This design was run with modified .lib files in place of the original ASAP7 PDK's. Gate delays, capacitances and power were changed (see the excerpt below), so these are not the results of the original ASAP7. The PDK's .lef, .gds and wire RC files are unchanged.

[src/rtl/core_pkg.sv]
// Shared constants and types for the RV32I pipeline front end.
package core_pkg;

    localparam int unsigned XLEN = 32;

    localparam logic [XLEN-1:0] RESET_PC_DEFAULT = 32'h0000_0000;
    localparam logic [XLEN-1:0] NOP_INSTR_WORD   = 32'h0000_0013;

    typedef enum logic [1:0] {
        PC_SEQ,
        PC_HOLD,
        PC_REDIRECT
    } pc_sel_e;

    typedef struct packed {
        logic [XLEN-1:0] instr;
        logic [XLEN-1:0] pc;
        logic [XLEN-1:0] pcPlus4;
        logic            valid;
    } ifid_t;

    function automatic logic [XLEN-1:0] sat_inc(input logic [XLEN-1:0] v);
        return (v == {XLEN{1'b1}}) ? v : v + 1'b1;
    endfunction

endpackage

[src/rtl/if_id_reg.sv]
// Generic pipeline register with hold (stall) and bubble insertion (flush).
// Flush outranks stall; reset loads the bubble value.
module if_id_reg #(
    parameter int unsigned    W      = 32,
    parameter logic [W-1:0]   BUBBLE = '0
) (
    input  logic         clk,
    input  logic         rst_n,
    input  logic         stall_i,
    input  logic         flush_i,
    input  logic [W-1:0] d_i,
    output logic [W-1:0] q_o
);

    logic [W-1:0] stage_q;
    logic [W-1:0] stage_d;

    always_comb begin
        stage_d = stage_q;
        if (flush_i) begin
            stage_d = BUBBLE;
        end else if (!stall_i) begin
            stage_d = d_i;
        end
    end

    always_ff @(posedge clk or negedge rst_n) begin
        if (!rst_n) begin
            stage_q <= BUBBLE;
        end else begin
            stage_q <= stage_d;
        end
    end

    assign q_o = stage_q;

endmodule

[src/rtl/fetch_if_id_stage.sv]
// Fetch stage (PC register, +4 adder, next-PC mux) and IF/ID register of the RV32I core.
// Optional IF_PERF_CNT_EN adds saturating fetch/stall counters.
module fetch_if_id_stage
    import core_pkg::*;
#(
    parameter logic [XLEN-1:0] RESET_PC  = RESET_PC_DEFAULT,
    parameter logic [XLEN-1:0] NOP_INSTR = NOP_INSTR_WORD
) (
    input  logic            clk,
    input  logic            rst_n,
    input  logic            StallF,
    input  logic            StallD,
    input  logic            FlushD,
    input  logic            PCSrcE,
    input  logic [XLEN-1:0] PCTargetE,
    output logic [XLEN-1:0] imem_addr,
    input  logic [XLEN-1:0] imem_rdata,
    output logic [XLEN-1:0] PCF,
    output logic [XLEN-1:0] instrD,
    output logic [XLEN-1:0] PCD,
    output logic [XLEN-1:0] PCPlus4D,
    output logic            validD
`ifdef IF_PERF_CNT_EN
    ,
    output logic [XLEN-1:0] perf_fetched,
    output logic [XLEN-1:0] perf_stall
`endif
);

    localparam ifid_t BUBBLE_D = '{instr: NOP_INSTR, pc: '0, pcPlus4: '0, valid: 1'b0};

    logic [XLEN-1:0] pcF_q;
    logic [XLEN-1:0] pcF_d;
    logic [XLEN-1:0] pcPlus4F;
    pc_sel_e         pcSel;
    ifid_t           captureD;
    ifid_t           ifidQ;

    assign pcPlus4F = pcF_q + 32'd4;

    // A redirect outranks StallF so the wrong-path fetch is never held.
    always_comb begin
        if (PCSrcE) begin
            pcSel = PC_REDIRECT;
        end else if (StallF) begin
            pcSel = PC_HOLD;
        end else begin
            pcSel = PC_SEQ;
        end
    end

    always_comb begin
        pcF_d = pcPlus4F;
        case (pcSel)
            PC_REDIRECT: pcF_d = PCTargetE & ~32'd3;
            PC_HOLD:     pcF_d = pcF_q;
            default:     pcF_d = pcPlus4F;
        endcase
    end

    always_ff @(posedge clk or negedge rst_n) begin
        if (!rst_n) begin
            pcF_q <= RESET_PC;
        end else begin
            pcF_q <= pcF_d;
        end
    end

    assign PCF       = pcF_q;
    assign imem_addr = pcF_q;

    assign captureD = '{instr: imem_rdata, pc: pcF_q, pcPlus4: pcPlus4F, valid: 1'b1};

    if_id_reg #(
        .W      ($bits(ifid_t)),
        .BUBBLE (BUBBLE_D)
    ) u_if_id_reg (
        .clk     (clk),
        .rst_n   (rst_n),
        .stall_i (StallD),
        .flush_i (FlushD),
        .d_i     (captureD),
        .q_o     (ifidQ)
    );

    assign instrD   = ifidQ.instr;
    assign PCD      = ifidQ.pc;
    assign PCPlus4D = ifidQ.pcPlus4;
    assign validD   = ifidQ.valid;

`ifdef IF_PERF_CNT_EN
    logic [XLEN-1:0] perfFetched_q;
    logic [XLEN-1:0] perfFetched_d;
    logic [XLEN-1:0] perfStall_q;
    logic [XLEN-1:0] perfStall_d;

    // Stall cycles only count when no redirect overrides the PC hold.
    always_comb begin
        perfFetched_d = perfFetched_q;
        perfStall_d   = perfStall_q;
        if (!FlushD && !StallD) begin
            perfFetched_d = sat_inc(perfFetched_q);
        end
        if (StallF && !PCSrcE) begin
            perfStall_d = sat_inc(perfStall_q);
        end
    end

    always_ff @(posedge clk or negedge rst_n) begin
        if (!rst_n) begin
            perfFetched_q <= '0;
            perfStall_q   <= '0;
        end else begin
            perfFetched_q <= perfFetched_d;
            perfStall_q   <= perfStall_d;
        end
    end

    assign perf_fetched = perfFetched_q;
    assign perf_stall   = perfStall_q;
`endif

endmodule

[config.mk]
export PLATFORM = asap7
export DESIGN_NAME = fetch_if_id_stage
export DESIGN_NICKNAME = d
export VERILOG_FILES = /design/src/rtl/core_pkg.sv /design/src/rtl/if_id_reg.sv /design/src/rtl/fetch_if_id_stage.sv
export SDC_FILE = /design/constraint.sdc
export NUM_CORES = 1
export LEC_CHECK = 0
export ABC_CLOCK_PERIOD_IN_PS = 560
export BUFFER_PORTS_ARGS = -buffer_cell BUFx2_ASAP7_75t_R
export CELL_PAD_IN_SITES_DETAIL_PLACEMENT = 1
export CELL_PAD_IN_SITES_GLOBAL_PLACEMENT = 1
export CORE_ASPECT_RATIO = 2
export CORE_MARGIN = 1
export CORE_UTILIZATION = 45
export CORNER = TC
export DETAILED_ROUTE_END_ITERATION = 16
export PLACE_DENSITY = 0.94
export SETUP_SLACK_MARGIN = 15.0
export SYNTH_ARGS = -nofsm -noshare
export SYNTH_HDL_FRONTEND = slang
export SYNTH_SLANG_ARGS = --single-unit
export TC_NLDM_LIB_FILES = /design/modified/asap7sc7p5t_AO_RVT_TT_nldm_211120.lib /design/modified/asap7sc7p5t_INVBUF_RVT_TT_nldm_220122.lib /design/modified/asap7sc7p5t_OA_RVT_TT_nldm_211120.lib /design/modified/asap7sc7p5t_SIMPLE_RVT_TT_nldm_211120.lib /design/modified/asap7sc7p5t_SEQ_RVT_TT_nldm_220123.lib
[constraint.sdc]
# times in ps, capacitances in fF
create_clock -name clk -period 560 [get_ports clk]
set_clock_uncertainty 15 [all_clocks]
set_input_delay 28 -clock clk [delete_from_list [all_inputs] [get_ports clk]]
set_output_delay 28 -clock clk [all_outputs]
set_load 1 [all_outputs]
[asap7_excerpts/config.mk]
# Some lines of asap7/config.mk
# A value set with ?= is a default, which the design's own settings replace.
export DONT_USE_CELLS          = *x1p*_ASAP7* *xp*_ASAP7*
export DONT_USE_CELLS          += SDF* ICG*
export MIN_ROUTING_LAYER       ?= M2
export MIN_CLK_ROUTING_LAYER   ?= M4
export MAX_ROUTING_LAYER       ?= M7
[asap7_excerpts/tech.lef]
# Some lines of asap7/lef/asap7_tech_1x_201209.lef
LAYER M1
  TYPE ROUTING ;
  DIRECTION VERTICAL ;
  PITCH 0.036 ;
  WIDTH 0.018 ;
END M1
LAYER M2
  TYPE ROUTING ;
  DIRECTION HORIZONTAL ;
  WIDTH 0.018 ;
  PITCH 0.045 0.036 ;
END M2
LAYER M3
  TYPE ROUTING ;
  DIRECTION VERTICAL ;
  PITCH 0.036 ;
  WIDTH 0.018 ;
END M3
LAYER M4
  TYPE ROUTING ;
  DIRECTION HORIZONTAL ;
  PITCH 0.048 ;
  WIDTH 0.024 ;
END M4
LAYER M5
  TYPE ROUTING ;
  DIRECTION VERTICAL ;
  PITCH 0.048 ;
  WIDTH 0.024 ;
END M5
LAYER M6
  TYPE ROUTING ;
  DIRECTION HORIZONTAL ;
  PITCH 0.064 ;
  WIDTH 0.032 ;
END M6
LAYER M7
  TYPE ROUTING ;
  DIRECTION VERTICAL ;
  PITCH 0.064 ;
  WIDTH 0.032 ;
  TYPE ROUTING ;
  DIRECTION VERTICAL ;
END M7
# Some lines of asap7/lef/asap7sc7p5t_28_R_1x_220121a.lef
SITE asap7sc7p5t
  CLASS CORE ;
  SIZE 0.054 BY 0.270 ;
END asap7sc7p5t
[asap7_excerpts/setRC.tcl]
# Some lines of asap7/setRC.tcl
# Resistance in kohm and capacitance in fF, per um of wire. Final timing uses extracted values instead.
set_layer_rc -layer M2 -resistance 4.62311E-02 -capacitance 1.84542E-01
set_layer_rc -layer M3 -resistance 3.63251E-02 -capacitance 1.53955E-01
set_layer_rc -layer M4 -resistance 2.03083E-02 -capacitance 1.89434E-01
set_layer_rc -layer M5 -resistance 1.93005E-02 -capacitance 1.71593E-01
set_layer_rc -layer M6 -resistance 1.18619E-02 -capacitance 1.76146E-01
set_layer_rc -layer M7 -resistance 1.25311E-02 -capacitance 1.47030E-01
set_wire_rc -signal -resistance 3.23151E-02 -capacitance 1.73323E-01
set_wire_rc -clock -resistance 5.13971E-02 -capacitance 1.44549E-01
[asap7_excerpts/modified/cells.lib]
/* modified .lib (not the original values) */
/* An excerpt, not the whole library; the values are the modified ones that the flow read. Cells:
   for some kinds of gate, the type with the most instances after synthesis of the first run. Some
   cells of the worst setup path after synthesis of the first run are included. Delay tables are
   given for some arcs of that path, cut to the rows and columns near its slews and loads. Further
   tables are examples, with their first few index points only. Units and nominal conditions, the
   same in each file, are given once. Everything else is left out. */
/* /design/modified/asap7sc7p5t_AO_RVT_TT_nldm_211120.lib (modified) */
library (asap7sc7p5t_AO_RVT_TT_nldm_211120) {
  delay_model : table_lookup;
  capacitive_load_unit (1,ff);
  leakage_power_unit : "1pW";
  time_unit : "1ps";
  voltage_unit : "1V";
  nom_voltage : 0.7;
  lu_table_template (delay_template_7x7_x1) {
    variable_1 : input_net_transition;
    variable_2 : total_output_net_capacitance;
  }
  power_lut_template (power_template_7x7_x1) {
    variable_1 : input_transition_time;
    variable_2 : total_output_net_capacitance;
  }
  cell (AO21x1_ASAP7_75t_R) {
    area : 0.08748;
    leakage_power () {
      value : 171.08;
    }
    pin (Y) {
      direction : output;
      function : "(A1 * A2) + (B)";
      timing () {
        related_pin : "A1";
        timing_sense : positive_unate;
        timing_type : combinational;
        cell_rise (delay_template_7x7_x1) {
          index_1 ("5, 10");
          index_2 ("0.72, 1.44, 2.88");
          values ( \
            "14.3042, 17.1118, 22.2134", \
            "15.2547, 18.0609, 23.1578" \
          );
        }
      }
      internal_power () {
        related_pin : "B";
        when : "(!A1 * !A2)";
        rise_power (power_template_7x7_x1) {
          index_1 ("5, 10");
          index_2 ("0.72, 1.44, 2.88");
          values ( \
            "0.157672, 0.163997, 0.169174", \
            "0.151183, 0.15715, 0.162518" \
          );
        }
      }
    }
    pin (A1) {
      direction : input;
      capacitance : 0.817357;
    }
    pin (A2) {
      direction : input;
      capacitance : 0.837929;
    }
    pin (B) {
      direction : input;
      capacitance : 0.838983;
    }
  }
}
/* /design/modified/asap7sc7p5t_INVBUF_RVT_TT_nldm_220122.lib (modified) */
library (asap7sc7p5t_INVBUF_RVT_TT_nldm_211120) {
  lu_table_template (delay_template_7x7_x1) {
    variable_1 : input_net_transition;
    variable_2 : total_output_net_capacitance;
  }
  cell (BUFx2_ASAP7_75t_R) {
    area : 0.0729;
    leakage_power () {
      value : 135.062;
    }
    pin (Y) {
      direction : output;
      function : "A";
    }
    pin (A) {
      direction : input;
      capacitance : 0.59305;
    }
  }
  cell (BUFx6f_ASAP7_75t_R) {
    area : 0.1458;
    pin (Y) {
      direction : output;
      function : "A";
      timing () {
        related_pin : "A";
        timing_sense : positive_unate;
        timing_type : combinational;
        cell_fall (delay_template_7x7_x1) {
          index_1 ("10, 20, 40");
          index_2 ("5.76, 11.52, 23.04");
          values ( \
            "16.1483, 19.1999, 24.6443", \
            "19.0179, 22.0698, 27.5013", \
            "23.9779, 27.1358, 32.6118" \
          );
        }
      }
    }
    pin (A) {
      direction : input;
      capacitance : 1.33519;
    }
  }
  cell (INVx1_ASAP7_75t_R) {
    area : 0.04374;
    leakage_power () {
      value : 46.5545;
    }
    pin (Y) {
      direction : output;
      function : "!A";
      timing () {
        related_pin : "A";
        timing_sense : negative_unate;
        timing_type : combinational;
        cell_rise (delay_template_7x7_x1) {
          index_1 ("5, 10");
          index_2 ("0.72, 1.44");
          values ( \
            "6.97622, 9.93966", \
            "8.78635, 11.7321" \
          );
        }
      }
    }
    pin (A) {
      direction : input;
      capacitance : 0.613729;
    }
  }
}
/* /design/modified/asap7sc7p5t_OA_RVT_TT_nldm_211120.lib (modified) */
library (asap7sc7p5t_OA_RVT_TT_nldm_211120) {
  lu_table_template (delay_template_7x7_x1) {
    variable_1 : input_net_transition;
    variable_2 : total_output_net_capacitance;
  }
  cell (OA211x2_ASAP7_75t_R) {
    area : 0.11664;
    leakage_power () {
      value : 142.601;
    }
    pin (Y) {
      direction : output;
      function : "(A1 * B * C) + (A2 * B * C)";
      timing () {
        related_pin : "A1";
        timing_sense : positive_unate;
        timing_type : combinational;
        cell_rise (delay_template_7x7_x1) {
          index_1 ("5, 10");
          index_2 ("1.44, 2.88");
          values ( \
            "20.8394, 24.1558", \
            "21.9555, 25.2762" \
          );
        }
      }
    }
    pin (A1) {
      direction : input;
      capacitance : 0.702852;
    }
    pin (A2) {
      direction : input;
      capacitance : 0.744348;
    }
    pin (B) {
      direction : input;
      capacitance : 0.567089;
    }
    pin (C) {
      direction : input;
      capacitance : 0.582414;
    }
  }
}
/* /design/modified/asap7sc7p5t_SIMPLE_RVT_TT_nldm_211120.lib (modified) */
library (asap7sc7p5t_SIMPLE_RVT_TT_nldm_211120) {
  lu_table_template (delay_template_7x7_x1) {
    variable_1 : input_net_transition;
    variable_2 : total_output_net_capacitance;
  }
  power_lut_template (power_template_7x7_x1) {
    variable_1 : input_transition_time;
    variable_2 : total_output_net_capacitance;
  }
  cell (AND2x2_ASAP7_75t_R) {
    area : 0.08748;
    leakage_power () {
      value : 125.82;
    }
    pin (Y) {
      direction : output;
      function : "(A * B)";
      timing () {
        related_pin : "A";
        timing_sense : positive_unate;
        timing_type : combinational;
        cell_rise (delay_template_7x7_x1) {
          index_1 ("5, 10, 20");
          index_2 ("1.44, 2.88");
          values ( \
            "20.6027, 24.4018", \
            "21.8869, 25.6746", \
            "24.3346, 28.1157" \
          );
        }
      }
      internal_power () {
        related_pin : "B";
        rise_power (power_template_7x7_x1) {
          index_1 ("5, 10");
          index_2 ("1.44, 2.88");
          values ( \
            "0.274902, 0.287348", \
            "0.269593, 0.281901" \
          );
        }
      }
    }
    pin (A) {
      direction : input;
      capacitance : 0.676656;
    }
    pin (B) {
      direction : input;
      capacitance : 0.736851;
    }
  }
  cell (NAND2x1_ASAP7_75t_R) {
    area : 0.08748;
    leakage_power () {
      value : 165.136;
    }
    pin (Y) {
      direction : output;
      function : "(!A) + (!B)";
    }
    pin (A) {
      direction : input;
      capacitance : 1.15851;
    }
    pin (B) {
      direction : input;
      capacitance : 1.15869;
    }
  }
  cell (NAND3x1_ASAP7_75t_R) {
    area : 0.16038;
    pin (Y) {
      direction : output;
      function : "(!A) + (!B) + (!C)";
      timing () {
        related_pin : "B";
        timing_sense : negative_unate;
        timing_type : combinational;
        cell_rise (delay_template_7x7_x1) {
          index_1 ("10, 20, 40");
          index_2 ("0.72, 1.44, 2.88");
          values ( \
            "14.9289, 18.1822, 24.4865", \
            "18.7691, 22.0388, 28.307", \
            "25.2571, 29.3966, 36.294" \
          );
        }
      }
    }
    pin (A) {
      direction : input;
      capacitance : 1.51349;
    }
    pin (B) {
      direction : input;
      capacitance : 1.47459;
    }
    pin (C) {
      direction : input;
      capacitance : 1.41336;
    }
  }
  cell (NOR2x1_ASAP7_75t_R) {
    area : 0.08748;
    leakage_power () {
      value : 113.247;
    }
    pin (Y) {
      direction : output;
      function : "(!A * !B)";
      timing () {
        related_pin : "A";
        timing_sense : negative_unate;
        timing_type : combinational;
        cell_rise (delay_template_7x7_x1) {
          index_1 ("5, 10, 20");
          index_2 ("0.72, 1.44, 2.88");
          values ( \
            "7.97669, 10.388, 15.1384", \
            "9.26898, 11.6994, 16.4744", \
            "11.3208, 14.0251, 18.8258" \
          );
        }
      }
    }
    pin (A) {
      direction : input;
      capacitance : 1.04141;
    }
    pin (B) {
      direction : input;
      capacitance : 1.05787;
    }
  }
  cell (OR3x1_ASAP7_75t_R) {
    area : 0.08748;
    leakage_power () {
      value : 83.9685;
    }
    pin (Y) {
      direction : output;
      function : "(A) + (B) + (C)";
      timing () {
        related_pin : "A";
        timing_sense : positive_unate;
        timing_type : combinational;
        cell_fall (delay_template_7x7_x1) {
          index_1 ("5, 10, 20");
          index_2 ("1.44, 2.88");
          values ( \
            "17.0174, 20.4626", \
            "17.6212, 21.0553", \
            "19.2809, 22.7109" \
          );
        }
      }
    }
    pin (A) {
      direction : input;
      capacitance : 0.67432;
    }
    pin (B) {
      direction : input;
      capacitance : 0.630491;
    }
    pin (C) {
      direction : input;
      capacitance : 0.630817;
    }
  }
  cell (OR4x1_ASAP7_75t_R) {
    area : 0.10206;
    pin (Y) {
      direction : output;
      function : "(A) + (B) + (C) + (D)";
      timing () {
        related_pin : "C";
        timing_sense : positive_unate;
        timing_type : combinational;
        cell_fall (delay_template_7x7_x1) {
          index_1 ("20, 40, 80");
          index_2 ("0.72, 1.44, 2.88, 5.76, 11.52");
          values ( \
            "22.6453, 25.0152, 28.8367, 35.2429, 46.6715", \
            "24.8832, 27.2454, 31.0607, 37.4541, 48.9028", \
            "28.3647, 30.8325, 34.7968, 41.3415, 52.8486" \
          );
        }
      }
    }
    pin (A) {
      direction : input;
      capacitance : 0.679639;
    }
    pin (B) {
      direction : input;
      capacitance : 0.629115;
    }
    pin (C) {
      direction : input;
      capacitance : 0.624466;
    }
    pin (D) {
      direction : input;
      capacitance : 0.646644;
    }
  }
  cell (OR5x1_ASAP7_75t_R) {
    area : 0.11664;
    pin (Y) {
      direction : output;
      function : "(A) + (B) + (C) + (D) + (E)";
      timing () {
        related_pin : "E";
        timing_sense : positive_unate;
        timing_type : combinational;
        cell_fall (delay_template_7x7_x1) {
          index_1 ("5, 10, 20");
          index_2 ("0.72, 1.44, 2.88");
          values ( \
            "26.3484, 28.9918, 33.1933", \
            "26.9875, 29.6096, 33.8354", \
            "28.0806, 30.7057, 34.9281" \
          );
        }
      }
    }
    pin (A) {
      direction : input;
      capacitance : 0.588994;
    }
    pin (B) {
      direction : input;
      capacitance : 0.53542;
    }
    pin (C) {
      direction : input;
      capacitance : 0.533527;
    }
    pin (D) {
      direction : input;
      capacitance : 0.534245;
    }
    pin (E) {
      direction : input;
      capacitance : 0.576776;
    }
  }
  cell (TIEHIx1_ASAP7_75t_R) {
    area : 0.04374;
    leakage_power () {
      value : 1.45554;
    }
    pin (H) {
      direction : output;
      function : "1";
    }
  }
  cell (XNOR2x2_ASAP7_75t_R) {
    area : 0.16038;
    leakage_power () {
      value : 421.036;
    }
    pin (Y) {
      direction : output;
      function : "(A * B) + (!A * !B)";
      timing () {
        related_pin : "A";
        timing_sense : positive_unate;
        timing_type : combinational;
        when : "B";
        cell_rise (delay_template_7x7_x1) {
          index_1 ("5, 10");
          index_2 ("1.44, 2.88, 5.76");
          values ( \
            "12.7361, 14.8855, 18.5768", \
            "13.4077, 15.5568, 19.2487" \
          );
        }
      }
    }
    pin (A) {
      direction : input;
      capacitance : 1.2839;
    }
    pin (B) {
      direction : input;
      capacitance : 1.24126;
    }
  }
}
/* /design/modified/asap7sc7p5t_SEQ_RVT_TT_nldm_220123.lib (modified) */
library (asap7sc7p5t_SEQ_RVT_TT_nldm_220123) {
  lu_table_template (delay_template_7x7) {
    variable_1 : input_net_transition;
    variable_2 : total_output_net_capacitance;
  }
  power_lut_template (passive_power_template_7x1) {
    variable_1 : input_transition_time;
  }
  cell (DFFASRHQNx1_ASAP7_75t_R) {
    area : 0.37908;
    leakage_power () {
      value : 427.061;
    }
    pin (QN) {
      direction : output;
      function : "IQN";
      timing () {
        related_pin : "CLK";
        timing_sense : non_unate;
        timing_type : rising_edge;
        cell_fall (delay_template_7x7) {
          index_1 ("5, 10");
          index_2 ("2.88, 5.76");
          values ( \
            "71.2491, 85.484", \
            "73.0821, 87.317" \
          );
        }
      }
    }
    pin (CLK) {
      direction : input;
      capacitance : 0.694349;
      internal_power () {
        when : "(!D * !RESETN * !SETN * !QN)";
        rise_power (passive_power_template_7x1) {
          index_1 ("5, 10, 20");
          values ( \
            "0.347118, 0.34334, 0.336996" \
          );
        }
      }
    }
    pin (D) {
      direction : input;
      capacitance : 0.842519;
    }
    pin (RESETN) {
      direction : input;
      capacitance : 1.10968;
    }
    pin (SETN) {
      direction : input;
      capacitance : 1.61918;
    }
    ff (IQN,IQNN) {
      clear : "!SETN";
      clocked_on : "CLK";
      next_state : "!D";
      preset : "!RESETN";
    }
  }
}
The following results are with the modified .lib, not the original.
[Word-level counts from Yosys, hierarchy flattened]
Index checks and enable logic that the tools add are counted.
Cells by class
  shifts and indexed selects: 0
  $lt $le $gt $ge: 0
  multiply operators: 0
  equality and inequality tests: 3
  bitwise logic cells: 0
  reductions and logical operators: 0
  div/mod/pow operators: 0
  $add $sub $neg: 1
  multiplexer cells: 5
Operator list (count)
  97-bit two-way mux: 2
  32-bit case mux with 2 select lines: 1
  32-bit by 3-bit adder with 32-bit output, second input constant: 1
  2-bit by 1-bit equality test with 1-bit output, second input constant: 1
  2-bit equality test, second input constant: 1
  2-bit two-way mux: 1
  2-bit by 1-bit != test with 1-bit output, second input constant: 1
  1-bit two-way mux: 1
Word-level totals
  output and inout bits: 161
  flip-flop bits (word level): 129
  input port bits: 70
  latch bits: 0
  memory bits (writable): 0
  ROM bits: 0
  memories: 0
  logic and storage cells: 11

[Depth between registers and ports, before layout]
Gate-level depths: netlist of the first run.
  depth after elaboration: 4
  depth in mapped cells: 8
  depth with buffers taken out: 5

[Hierarchy]
A second synthesis of the first run with hierarchy kept.
Second synthesis, totals
  cell total of the unflattened synthesis: 812
  area total of the unflattened synthesis: 109.685 sq um
Modules (own cells, without submodules)
  if_id_reg: sequential area each 36.771 sq um, cells an instance 519, area each 73.527 sq um, instances 1
  fetch_if_id_stage: sequential area each 11.372 sq um, cells an instance 293, area each 36.158 sq um, instances 1

[Least setup slack after synthesis of the first run]
Ideal clock, no wire load.
  path kind: reg2reg
  start: register pcF_q[19] (netlist: PCF[19])
  end: register u_if_id_reg.stage_q[29] (netlist: u_if_id_reg.q_o[29])
  slack: 289.7 ps
  cell stages (with the launch flop): 7
  buffers on the path: 1
  clock period less this slack: 270.3 ps
  data required time: 515.2 ps
  setup time: 29.8 ps
  arrival: 225.4 ps
  path through: DFFASRHQNx1 -> OR4x1 -> OR4x1 -> BUFx6f -> OR3x1 -> OR5x1 -> NAND3x1
Between the ends
  word-level cells in the longest chain between the ends: 3
Ends and longest elaborated chain
  start, declared: line fetch_if_id_stage.sv:32  | logic [XLEN-1:0] pcF_q;
  start signal, assigned: line fetch_if_id_stage.sv:65  | pcF_q <= pcF_d;
  32-bit by 3-bit adder with 32-bit output: line fetch_if_id_stage.sv:39  | assign pcPlus4F = pcF_q + 32'd4;
  97-bit two-way mux: line if_id_reg.sv:22  | end else if (!stall_i) begin
  97-bit two-way mux: line if_id_reg.sv:20  | if (flush_i) begin
  end signal, assigned: line if_id_reg.sv:31  | stage_q <= stage_d;
  end, declared: line if_id_reg.sv:15  | logic [W-1:0] stage_q;
No other way between the ends. The select of a mux whose other input is x is not followed.
A chain may end at the register's enable or synchronous reset.

[Final worst setup path of the first run]
  start: input port StallD
  end: register u_if_id_reg.stage_q[94] (netlist: u_if_id_reg.q_o[94])
Between the ends
  word-level cells in the longest chain between the ends: 1
Ends and longest elaborated chain
  start, declared: line fetch_if_id_stage.sv:12  | input logic StallD,
  2-bit by 1-bit != test with 1-bit output (no line)
No other way between the ends.

[Use of the excerpt's cells after synthesis of the first run]
Instances and area
  INVx1: count 132, area 5.774 sq um
  DFFASRHQNx1: count 124, area 47.006 sq um
  AND2x2: count 83, area 7.261 sq um
  BUFx2: count 82, area 5.978 sq um
  AO21x1: count 75, area 6.561 sq um
  NAND2x1: count 48, area 4.199 sq um
  OA211x2: count 41, area 4.782 sq um
  OR3x1: count 27, area 2.362 sq um
  OR4x1: count 23, area 2.347 sq um
  NOR2x1: count 15, area 1.312 sq um
  XNOR2x2: count 12, area 1.925 sq um
  BUFx6f: count 5, area 0.729 sq um
  OR5x1: count 4, area 0.467 sq um
  NAND3x1: count 1, area 0.160 sq um
  TIEHIx1: count 1, area 0.044 sq um
  types not in the excerpt (26): count 100, area 11.095 sq um
  total: count 773, area 102.002 sq um

[Worst setup path after synthesis of the first run, arc by arc]
Ideal clock, no wire load.
Launch
  path kind: reg2reg
  clock arrival at the launching flip-flop: 0.0 ps
Arcs
  DFFASRHQNx1: timing arc CLK->QN, edges rise->fall, input slew 0.0 ps, load 5.24 fF, arc delay 81.1 ps, arrival at the output 81.1 ps
  OR4x1: timing arc C->Y, edges fall->fall, input slew 56.4 ps, load 4.45 fF, arc delay 36.1 ps, arrival at the output 117.2 ps
  OR4x1: timing arc C->Y, edges fall->fall, input slew 22.8 ps, load 1.34 fF, arc delay 25.0 ps, arrival at the output 142.2 ps
  BUFx6f: timing arc A->Y, edges fall->fall, input slew 11.0 ps, load 8.59 fF, arc delay 17.9 ps, arrival at the output 160.1 ps
  OR3x1: timing arc A->Y, edges fall->fall, input slew 11.7 ps, load 1.97 fF, arc delay 19.2 ps, arrival at the output 179.3 ps
  OR5x1: timing arc E->Y, edges fall->fall, input slew 11.8 ps, load 1.41 fF, arc delay 29.7 ps, arrival at the output 209.0 ps
  NAND3x1: timing arc B->Y, edges fall->rise, input slew 12.5 ps, load 0.84 fF, arc delay 16.4 ps, arrival at the output 225.4 ps
At the end point
  arrival: 225.4 ps
  data required time: 515.2 ps
  slack: 289.7 ps

The following results are with the modified .lib, not the original.
==> results.json, run 1 <==
{
  "dieArea_sq_um": 295,
  "rsz0062_at_grt": "false",
  "area_growth_pct": 37.8,
  "io_pins": 231,
  "die_h_um": 23.3,
  "grt_pass1_wl_mm": 4.99,
  "num_rows": 78,
  "drt_pre_antenna_iters": 4,
  "power.total_uw": 961,
  "overflow": 0,
  "power_frac_comb_pct": 26.0,
  "clkPwrFrac_pct": 44.0,
  "syn_area_per_cell_sq_um": 0.132,
  "critPathMaxFanout": 80,
  "pwr-share-seq_pct": 30.1,
  "leakagePower_uw": 0.113,
  "ys_seq_area_share_pct": 46.1,
  "first_iter_violations": 147,
  "ant_nets": 0,
  "wl_m3_mm": 1.83,
  "period_minus_slack_ps": 367,
  "synth-main-ff-cell": "DFFASRHQNx1",
  "yosys.area.top_type": "DFFASRHQNx1",
  "peakVddDrop_mv": 4.59,
  "diodes": 0,
  "drive_above_1_share_pct": 49.9,
  "worst_setup_path_start_kind": "input pin",
  "grt_util_all_layers_pct": 13.6,
  "vias": 9094,
  "period_share_pct": 65.6,
  "drc": 0,
  "arrival_ps": 399,
  "outcome": "finished clean",
  "fill_cells": 1826,
  "critical-path-top-delay-family": "buffers and inverters",
  "yosysWarningCount": 1,
  "end_kind": "flip-flop",
  "clk_pin_slew_ps": 13,
  "yosys-top-cells-area": "DFFASRHQNx1, AND2x2, AO21x1",
  "hold_viol": 0,
  "worst_pin_slew_ps": 259,
  "crit_slowest_cell": "INVx2",
  "drv_slew": 0,
  "cp.required_ps": 592,
  "fmax_mhz": 2720,
  "worstHoldPathType": "in2reg",
  "p_per_area_mw_per_mm2": 6830,
  "clock_path_buffers": 2,
  "ys_ff_latch": 124,
  "intPower_uw": 696,
  "cts_setup_buffers": 0,
  "wl_per_cell_um": 2.31,
  "ys_types": 41,
  "dr_wl_m4_um": 286,
  "dp_hpwl_mm": 2.04,
  "grt_pass1_vias": 8862,
  "root_buffer": "BUFx4",
  "wirelength_mm": 3.27,
  "drv_cap": 0,
  "layout.nets": 1315,
  "async_flop_share_pct": 100,
  "netlist.area_leader.share_pct": 46.1,
  "synth_area_sq_um": 102,
  "m2_length_mm": 1.02,
  "finalSetupViolCount": 0,
  "maxSlewHeadroom_pct": 19.2,
  "top_layer": "M5",
  "core-area_sq_um": 223,
  "synth_most_common_cell": "INVx1",
  "cts_tree": "built",
  "power.switching_uw": 264,
  "swShare_pct": 27.5,
  "clk_latency_ps": 72,
  "max_stage_delay_ps": 120,
  "crit_buf_inv": 4,
  "cts_buffers": 17,
  "io_buffers": 224,
  "cts.sink_count": 124,
  "globalplace.congestion": 0.534,
  "tns_ps": 0,
  "viasPerCell": 6.44,
  "crit_chain": "BUFx4 > INVx2 > BUFx3 > AO21x1 > BUFx2 > AND2x2",
  "fp.dieW_um": 12.6,
  "start_util_pct": 45.8,
  "grt_max_degree": 81,
  "path_class": "in2reg",
  "syn-instance-count": 773,
  "synth.top_cells.by_count": "INVx1, DFFASRHQNx1, AND2x2",
  "h-tree-depth": 4
}
area by class of cell:
class | instances | area (sq um) | area share [%]
sequential | 124 | 47.0 | 33.4
clock buffer | 22 | 4.04 | 2.87
timing repair buffer | 417 | 30.8 | 21.9
tie | 128 | 5.60 | 3.98
inverter | 133 | 5.86 | 4.17
tap | 156 | 4.55 | 3.24
clock inverter | 9 | 0.816 | 0.581
multi-input combinational | 424 | 41.9 | 29.8
cells in the final DEF (no fill, tap or decap), drive strengths merged, types with 16 or more instances in the layout:
cell type	n
OR4	23
AO21	75
AND3	24
OR3	29
OR2	17
DFFASRHQN	124
BUF	439
NAND2	48
TIEHI	124
INV	142
OA211	41
NOR2	16
AND2	84
power by group through the flow:
stage / combinational [uW] / clock, uW / sequential, uW
2_1_floorplan: 149 / 0 / 287
3_3_place_gp: 202 / 0 / 292
3_5_place_dp: 205 / 0 / 292
4_1_cts: 245 / 423 / 288
5_1_grt: 258 / 433 / 289
6_report: 249 / 423 / 289
worst paths after layout:
check | startpoint | to | slack (ps) | cells past startpoint
hold reg to reg | u_if_id_reg.q_o[29] | u_if_id_reg.q_o[29] | 54 | 2
max in group asynchronous | rst_n | u_if_id_reg.q_o[46] | 450 | 7
hold / removal | imem_rdata[27] | u_if_id_reg.q_o[92] | 2 | 5
setup / recovery | StallD | u_if_id_reg.q_o[94] | 193 | 6
min in group asynchronous | rst_n | PCF[11] | 6 | 6
setup reg to reg | PCF[2] | u_if_id_reg.q_o[23] | 226 | 5
kinds of logic after synthesis:
logic type | after synthesis | share of synthesized area [%]
AOI/OAI and AO/OA | 156 | 16.1
other | 2 | 0.0858
and+or+nand+nor | 253 | 22.6
xor gates and xnor gates | 15 | 2.37
buffers and inverters | 223 | 12.8
DFF | 124 | 46.1
worst register-to-register path: stages (launching register included):
cell	delay [ps]
DFFASRHQNx1	99
OR5x1	49
OR4x1	52
NOR2x1	26
AND5x1	48
AO221x2	23
layer usage:
layer,global-route usage (%),vias to the layer above
M1,-,3266
M4,4.08,148
M2,25.8,4991
M3,31.5,689
M6,0,0
M5,4.25,0
M7,0,-
per-stage QoR:
step                hold WS (ps)  cell area [sq um]  util, %  setup slack (ps)  cells
CTS                      0.00332                140     63.0               234   1410
floorplan                  -15.3                108        -               290    899
global placement            31.5                122     54.7               201   1195
global route              0.0275                141     63.0               207   1413
detailed placement          31.8                122     54.7               204   1195
finish                      2.50                141     63.0               193   1413
registers in the layout, summed over array words and instances, names as in the netlist:
signal           count
u_if_id_reg.q_o     94
PCF                 30
timing repair:
item	CTS	global route
endpoints found under the hold margin	123	3
setup endpoints to repair	0	0
hold buffers	184	3
Power figures use the tool's default switching activity.
==> run 2, diff against run 1 <==
ABC_CLOCK_PERIOD_IN_PS = 320   (was 560)
CORE_UTILIZATION = 37   (was 45)
PLACE_DENSITY = 0.84   (was 0.94)
clock period = 320 ps   (was 560 ps; I/O delays follow)
The following results are with the modified .lib, not the original.
==> run 2 against run 1 <==
Effect of this change: die area increased by 19%; via count increased by 0.67%; sequential share of layout area decreased by 1.7 points; setup slack got worse by 160 ps; worst hold slack improved by 1.5 ps; power increased by 110%; cell count increased by 5.4%; critical endpoint is now PCF[12]; global-route usage decreased by 2.3 points; non-clock buffer count increased by 59; highest routed layer unchanged; core utilization decreased by 8.4 points.
==> results.json, run 2 (synthesis results as in run 1) <==
{
  "outcome": "finished clean",
  "diodes": 0,
  "core-area_sq_um": 271,
  "worst_setup_path_start_kind": "flip-flop",
  "rsz0062_at_grt": "false",
  "p_per_area_mw_per_mm2": 13400,
  "maxSlewHeadroom_pct": 24.3,
  "multi_input_area_sq_um": 41.9,
  "viasPerCell": 6.15,
  "cts_hold_buf": 224,
  "post_cts_resized": 0,
  "io_buffers": 224,
  "power.total_uw": 1990,
  "swShare_pct": 25.6,
  "wl_per_cell_um": 2.14,
  "drive_above_1_share_pct": 52.2,
  "path_class": "reg2reg",
  "clk_pin_slew_ps": 12,
  "dpl_cell_area_sq_um": 125,
  "cts_setup_buffers": 0,
  "cp.required_ps": 361,
  "fill_cells": 2048,
  "h-tree-depth": 4,
  "reg2reg_to": "PCF[12]",
  "fmax_mhz": 3440,
  "worst_pin_slew_ps": 242,
  "worstHoldPathType": "in2reg",
  "cts.sink_count": 124,
  "grt_pass1_vias": 9074,
  "area_growth_pct": 45.2,
  "critPathLaunch": "PCF[2]",
  "vias": 9155,
  "grt_max_degree": 55,
  "dp_hpwl_mm": 2.15,
  "ant_nets": 0,
  "end_kind": "flip-flop",
  "grt_pass1_wl_mm": 4.93,
  "num_rows": 86,
  "arrival_ps": 331,
  "rr_worst_depth": 9,
  "cts_buffers": 17,
  "r2r_start": "PCF[2]",
  "min-delay-start": "PCTargetE[26]",
  "die_h_um": 25.5,
  "placed_cells": 1233,
  "first_iter_violations": 163,
  "design_area_sq_um": 148,
  "leakagePower_uw": 0.122,
  "period_minus_slack_ps": 290,
  "pwr-share-seq_pct": 25.0,
  "fp.dieW_um": 13.7,
  "drv_cap": 0,
  "intPower_uw": 1480,
  "mostFrequentLayoutCell": "BUFx2",
  "cp-endpoint": "PCF[12]",
  "clk_latency_ps": 67,
  "grt_util_all_layers_pct": 11.2,
  "critPathMaxFanout": 7,
  "globalplace.congestion": 0.543,
  "hold_viol": 0,
  "dieArea_sq_um": 350,
  "clock_path_buffers": 2,
  "start_util_pct": 37.7,
  "drc": 0,
  "clkPwrFrac_pct": 51.1,
  "power_frac_comb_pct": 23.9,
  "wirelength_mm": 3.19,
  "r2r_slack_ps": 30,
  "drv_slew": 0,
  "io_pins": 231,
  "largest_reg_flops": 94,
  "cts_tree": "built",
  "drt_pre_antenna_iters": 4,
  "overflow": 0,
  "period_share_pct": 90.8,
  "regArea_sq_um": 47.0,
  "layout.nets": 1374,
  "tns_ps": 0,
  "final_cell_mix": "BUFx2, INVx1, DFFASRHQNx1, TIEHIx1, AND2x2",
  "root_buffer": "BUFx8",
  "fin_cells": 1489,
  "peakVddDrop_mv": 6.40,
  "power.switching_uw": 510,
  "finalSetupViolCount": 0,
  "post-route-util_pct": 54.7
}
[run 2: changes by cell type in the layout (fill, tap and decap cells not counted)]
cell          before  now
BUFx2            408  446
BUFx3              7   25
BUFx10            18    1
BUFx16f            0   16
BUFx6f             2    6
INVx4              7    3
INVx6              0    4
BUFx4              3    2
CKINVDCx6p67       0    1
INVx2              3    2
INVx3              0    1
INVx5              2    3
[run 2: cell type report]
type                            count  share of cell area [%]
Sequential cell                   124                    31.7
Multi-Input combinational cell    424                    28.3
Timing Repair Buffer              476                    24.0
Inverter                          133                    3.97
Clock buffer                       21                    3.90
Tie cell                          128                    3.78
Tap cell                          172                    3.39
Clock inverter                     11                   0.935
[run 2: worst max-delay path, stage by stage (launching register included)]
cell and delay, ps:
DFFASRHQNx1 65, BUFx3 26, OR4x1 28, BUFx3 24
OR3x1 20, AO22x1 28, OA211x2 28, AO21x1 19
BUFx2 15, BUFx2 14
[run 2: worst min-delay path by stage]
| stage | to | slack, ps | cells past startpoint |
|---|---|---|---|
| 2_1_floorplan | u_if_id_reg.q_o[65] | -27 | 0 |
| 3_3_place_gp | u_if_id_reg.q_o[46] | 14 | 1 |
| 3_5_place_dp | u_if_id_reg.q_o[46] | 15 | 1 |
| 4_1_cts | PCF[16] | 1 | 6 |
| 5_1_grt | PCF[26] | 3 | 6 |
| 6_report | PCF[26] | 4 | 6 |
[run 2: metrics by stage]
stage	setup slack, ps	hold WS (ps)
floorplan	49.7	-27.3
global placement	39.5	13.8
detailed placement	34.0	14.7
CTS	30.6	1.48
global route	22.6	2.54
finish	29.6	4.04
[run 2: power groups by stage]
stage                     registers (uW)  logic, uW  clock network (uW)
after floorplan                      502        260                   0
after global placement               503        380                   0
after detailed placement             504        383                   0
after CTS                            497        471                1030
after global routing                 499        492                1040
final                                498        476                1020
[run 2: per-layer routing]
layer / track usage, % / vias up / routed length [um] / part of all wire (%)
M1: - / 3385 / - / -
M2: 20.7 / 5018 / 1030 / 32
M3: 26.2 / 616 / 1760 / 55
M4: 3.63 / 136 / 271 / 8.5
M5: 3.63 / 0 / 123 / 3.9
M6: 0 / 0 / 0 / 0
M7: 0 / - / 0 / 0
==> run 3, diff against run 2 <==
ABC_AREA = 1   (was unset)
The following results are with the modified .lib, not the original.
==> run 3 against run 2 <==
Effect of this change: sequential share of layout area rose by 1.1 points; register-to-register slack better by 26 ps; via count down 7.7%; synthesized area shrank 8.5%; fmax rose by 9.9%; core utilization increased by 3.2 points; die area down 7.6%; final area is 3.2% lower; non-clock buffer count is 25 higher; critical path type unchanged; largest power group unchanged.
==> results.json, run 3 <==
{
  "swShare_pct": 27.8,
  "cts.sink_count": 124,
  "worstHoldPathType": "in2reg",
  "fp.dieW_um": 13.2,
  "finalSetupViolCount": 0,
  "crit_slowest_cell": "DFFASRHQNx1",
  "h-tree-depth": 4,
  "max_stage_delay_ps": 93,
  "arrival_ps": 293,
  "leakagePower_uw": 0.116,
  "drive_above_1_share_pct": 54.8,
  "vias": 8451,
  "drt_pre_antenna_iters": 4,
  "dpl_worst_slack_ps": 77.5,
  "grt_util_all_layers_pct": 11.6,
  "cp.required_ps": 349,
  "dieArea_sq_um": 324,
  "crit_buf_inv": 1,
  "final_cell_mix": "BUFx2, DFFASRHQNx1, TIEHIx1, INVx1, AO22x1",
  "io_buffers": 224,
  "ant_nets": 0,
  "worstSetupPathDepth": 6,
  "worst_setup_path_start_kind": "flip-flop",
  "critPathMaxFanout": 7,
  "root_buffer": "BUFx8",
  "viasPerCell": 6.18,
  "period_share_pct": 82.6,
  "rr_worst_depth": 6,
  "yosysWarningCount": 1,
  "cts_setup_buffers": 0,
  "worst_pin_slew_ps": 267,
  "ys_types": 30,
  "dp_hpwl_mm": 1.91,
  "clock_path_buffers": 2,
  "yosys.area.top_type": "DFFASRHQNx1",
  "cts_tree": "built",
  "tns_ps": 0,
  "critPathLaunch": "PCF[2]",
  "drv_cap": 0,
  "start_util_pct": 37.7,
  "clkPwrFrac_pct": 52.1,
  "layout_setup_ws_ps": 55.8,
  "path_class": "reg2reg",
  "drc": 0,
  "largest_reg_flops": 94,
  "rsz0062_at_grt": "false",
  "cts_buffers": 17,
  "diodes": 0,
  "maxSlewHeadroom_pct": 16.6,
  "clk_latency_ps": 68,
  "crit_chain": "OR3x1 > OR3x1 > OR3x1 > XOR2x2 > OAI21x1 > BUFx2",
  "synth-main-ff-cell": "DFFASRHQNx1",
  "globalplace.congestion": 0.545,
  "synth_most_common_cell": "DFFASRHQNx1",
  "syn-instance-count": 610,
  "yosys-top-cells-area": "DFFASRHQNx1, AO22x1, OR2x2",
  "power.switching_uw": 553,
  "async_flop_share_pct": 100,
  "pwr-share-seq_pct": 24.9,
  "grt_pass1_wl_mm": 4.63,
  "power_frac_comb_pct": 23.1,
  "wirelength_mm": 3.28,
  "core-area_sq_um": 247,
  "drv_slew": 0,
  "reg2reg_to": "PCF[25]",
  "wl_per_cell_um": 2.40,
  "first_iter_violations": 128,
  "mostFrequentLayoutCell": "BUFx2",
  "cp-endpoint": "PCF[25]",
  "die_h_um": 24.5,
  "critical-path-top-delay-family": "flip-flops",
  "r2r_start": "PCF[2]",
  "cts_hold_buf": 224,
  "synth.top_cells.by_count": "DFFASRHQNx1, INVx1, AO22x1",
  "hold_viol": 0,
  "netlist.area_leader.share_pct": 50.4,
  "io_pins": 231,
  "post_cts_resized": 0,
  "overflow": 0,
  "intPower_uw": 1430,
  "layout.nets": 1261,
  "p_per_area_mw_per_mm2": 13900,
  "outcome": "finished clean",
  "grt_pass1_vias": 8175,
  "clk_pin_slew_ps": 12,
  "period_minus_slack_ps": 264,
  "end_kind": "flip-flop",
  "r2r_slack_ps": 56,
  "crit_top_cell": "OR3x1",
  "num_rows": 82,
  "ys_ff_latch": 124,
  "ys_seq_area_share_pct": 50.4,
  "area_growth_pct": 53.6,
  "synth_area_sq_um": 93.3,
  "grt_max_degree": 67,
  "fmax_mhz": 3780,
  "syn_area_per_cell_sq_um": 0.153,
  "peakVddDrop_mv": 11.6
}
==> run 3: area by class of cell <==
| cell class | count | area [sq um] |
|---|---|---|
| tie cells | 128 | 5.60 |
| fillers | 1836 | 104 |
| well taps | 164 | 4.78 |
| inverters | 129 | 6.14 |
| repair buffers | 501 | 36.9 |
| flip-flops and latches | 124 | 47.0 |
| clock inverters | 15 | 3.24 |
| multi-input cells | 290 | 34.3 |
| clock buffers | 17 | 5.31 |
==> run 3: cells by family after synthesis <==
family / Yosys count / synth area share, %
xor+xnor: 29 / 4.99
flops: 124 / 50.4
compound gates: 148 / 20.8
other cells: 2 / 0.0938
buf+inv: 194 / 12.8
simple gates: 113 / 10.9
==> run 3: worst min-delay path by stage <==
stage | start | to | slack [ps] | cells past startpoint
2_1_floorplan | rst_n | u_if_id_reg.q_o[65] | -27 | 0
3_3_place_gp | rst_n | u_if_id_reg.q_o[50] | 19 | 1
3_5_place_dp | rst_n | u_if_id_reg.q_o[53] | 18 | 1
4_1_cts | PCTargetE[5] | PCF[5] | -30 | 3
5_1_grt | FlushD | u_if_id_reg.q_o[22] | 1 | 5
6_report | FlushD | u_if_id_reg.q_o[24] | 3 | 5
==> run 3: metal layers <==
metal / wire length, um / part of all wire, % / track usage [%] / up-vias
M7: 0 / 0 / 0 / -
M6: 0 / 0 / 0 / 0
M5: 134 / 4.1 / 3.81 / 0
M4: 305 / 9.3 / 3.20 / 128
M3: 1840 / 56 / 27.6 / 624
M2: 999 / 30 / 21.5 / 4716
M1: - / - / - / 2983
==> run 3: worst min-delay path: stages <==
cell     delay (ps)
BUFx2            11
BUFx2            19
BUFx2            30
OR3x1            15
OAI21x1           6
==> run 3: power groups by stage <==
stage | Clock (uW) | Sequential, uW | Combinational [uW]
2_1_floorplan | 0 | 497 | 231
3_3_place_gp | 0 | 500 | 338
3_5_place_dp | 0 | 501 | 341
4_1_cts | 1040 | 493 | 433
5_1_grt | 1060 | 496 | 473
6_report | 1030 | 495 | 458
==> run 3: stage by stage <==
step	hold slack (ps)	area, sq um	util, %	instances	total power [uW]
final	3.13	143	57.9	1368	1990
after global routing	1.26	143	57.9	1368	2020
after CTS	-29.9	140	56.6	1325	1960
after detailed placement	18.4	115	46.6	1069	842
after global placement	18.6	115	46.6	1069	838
after floorplan	-27.3	98.8	-	736	728
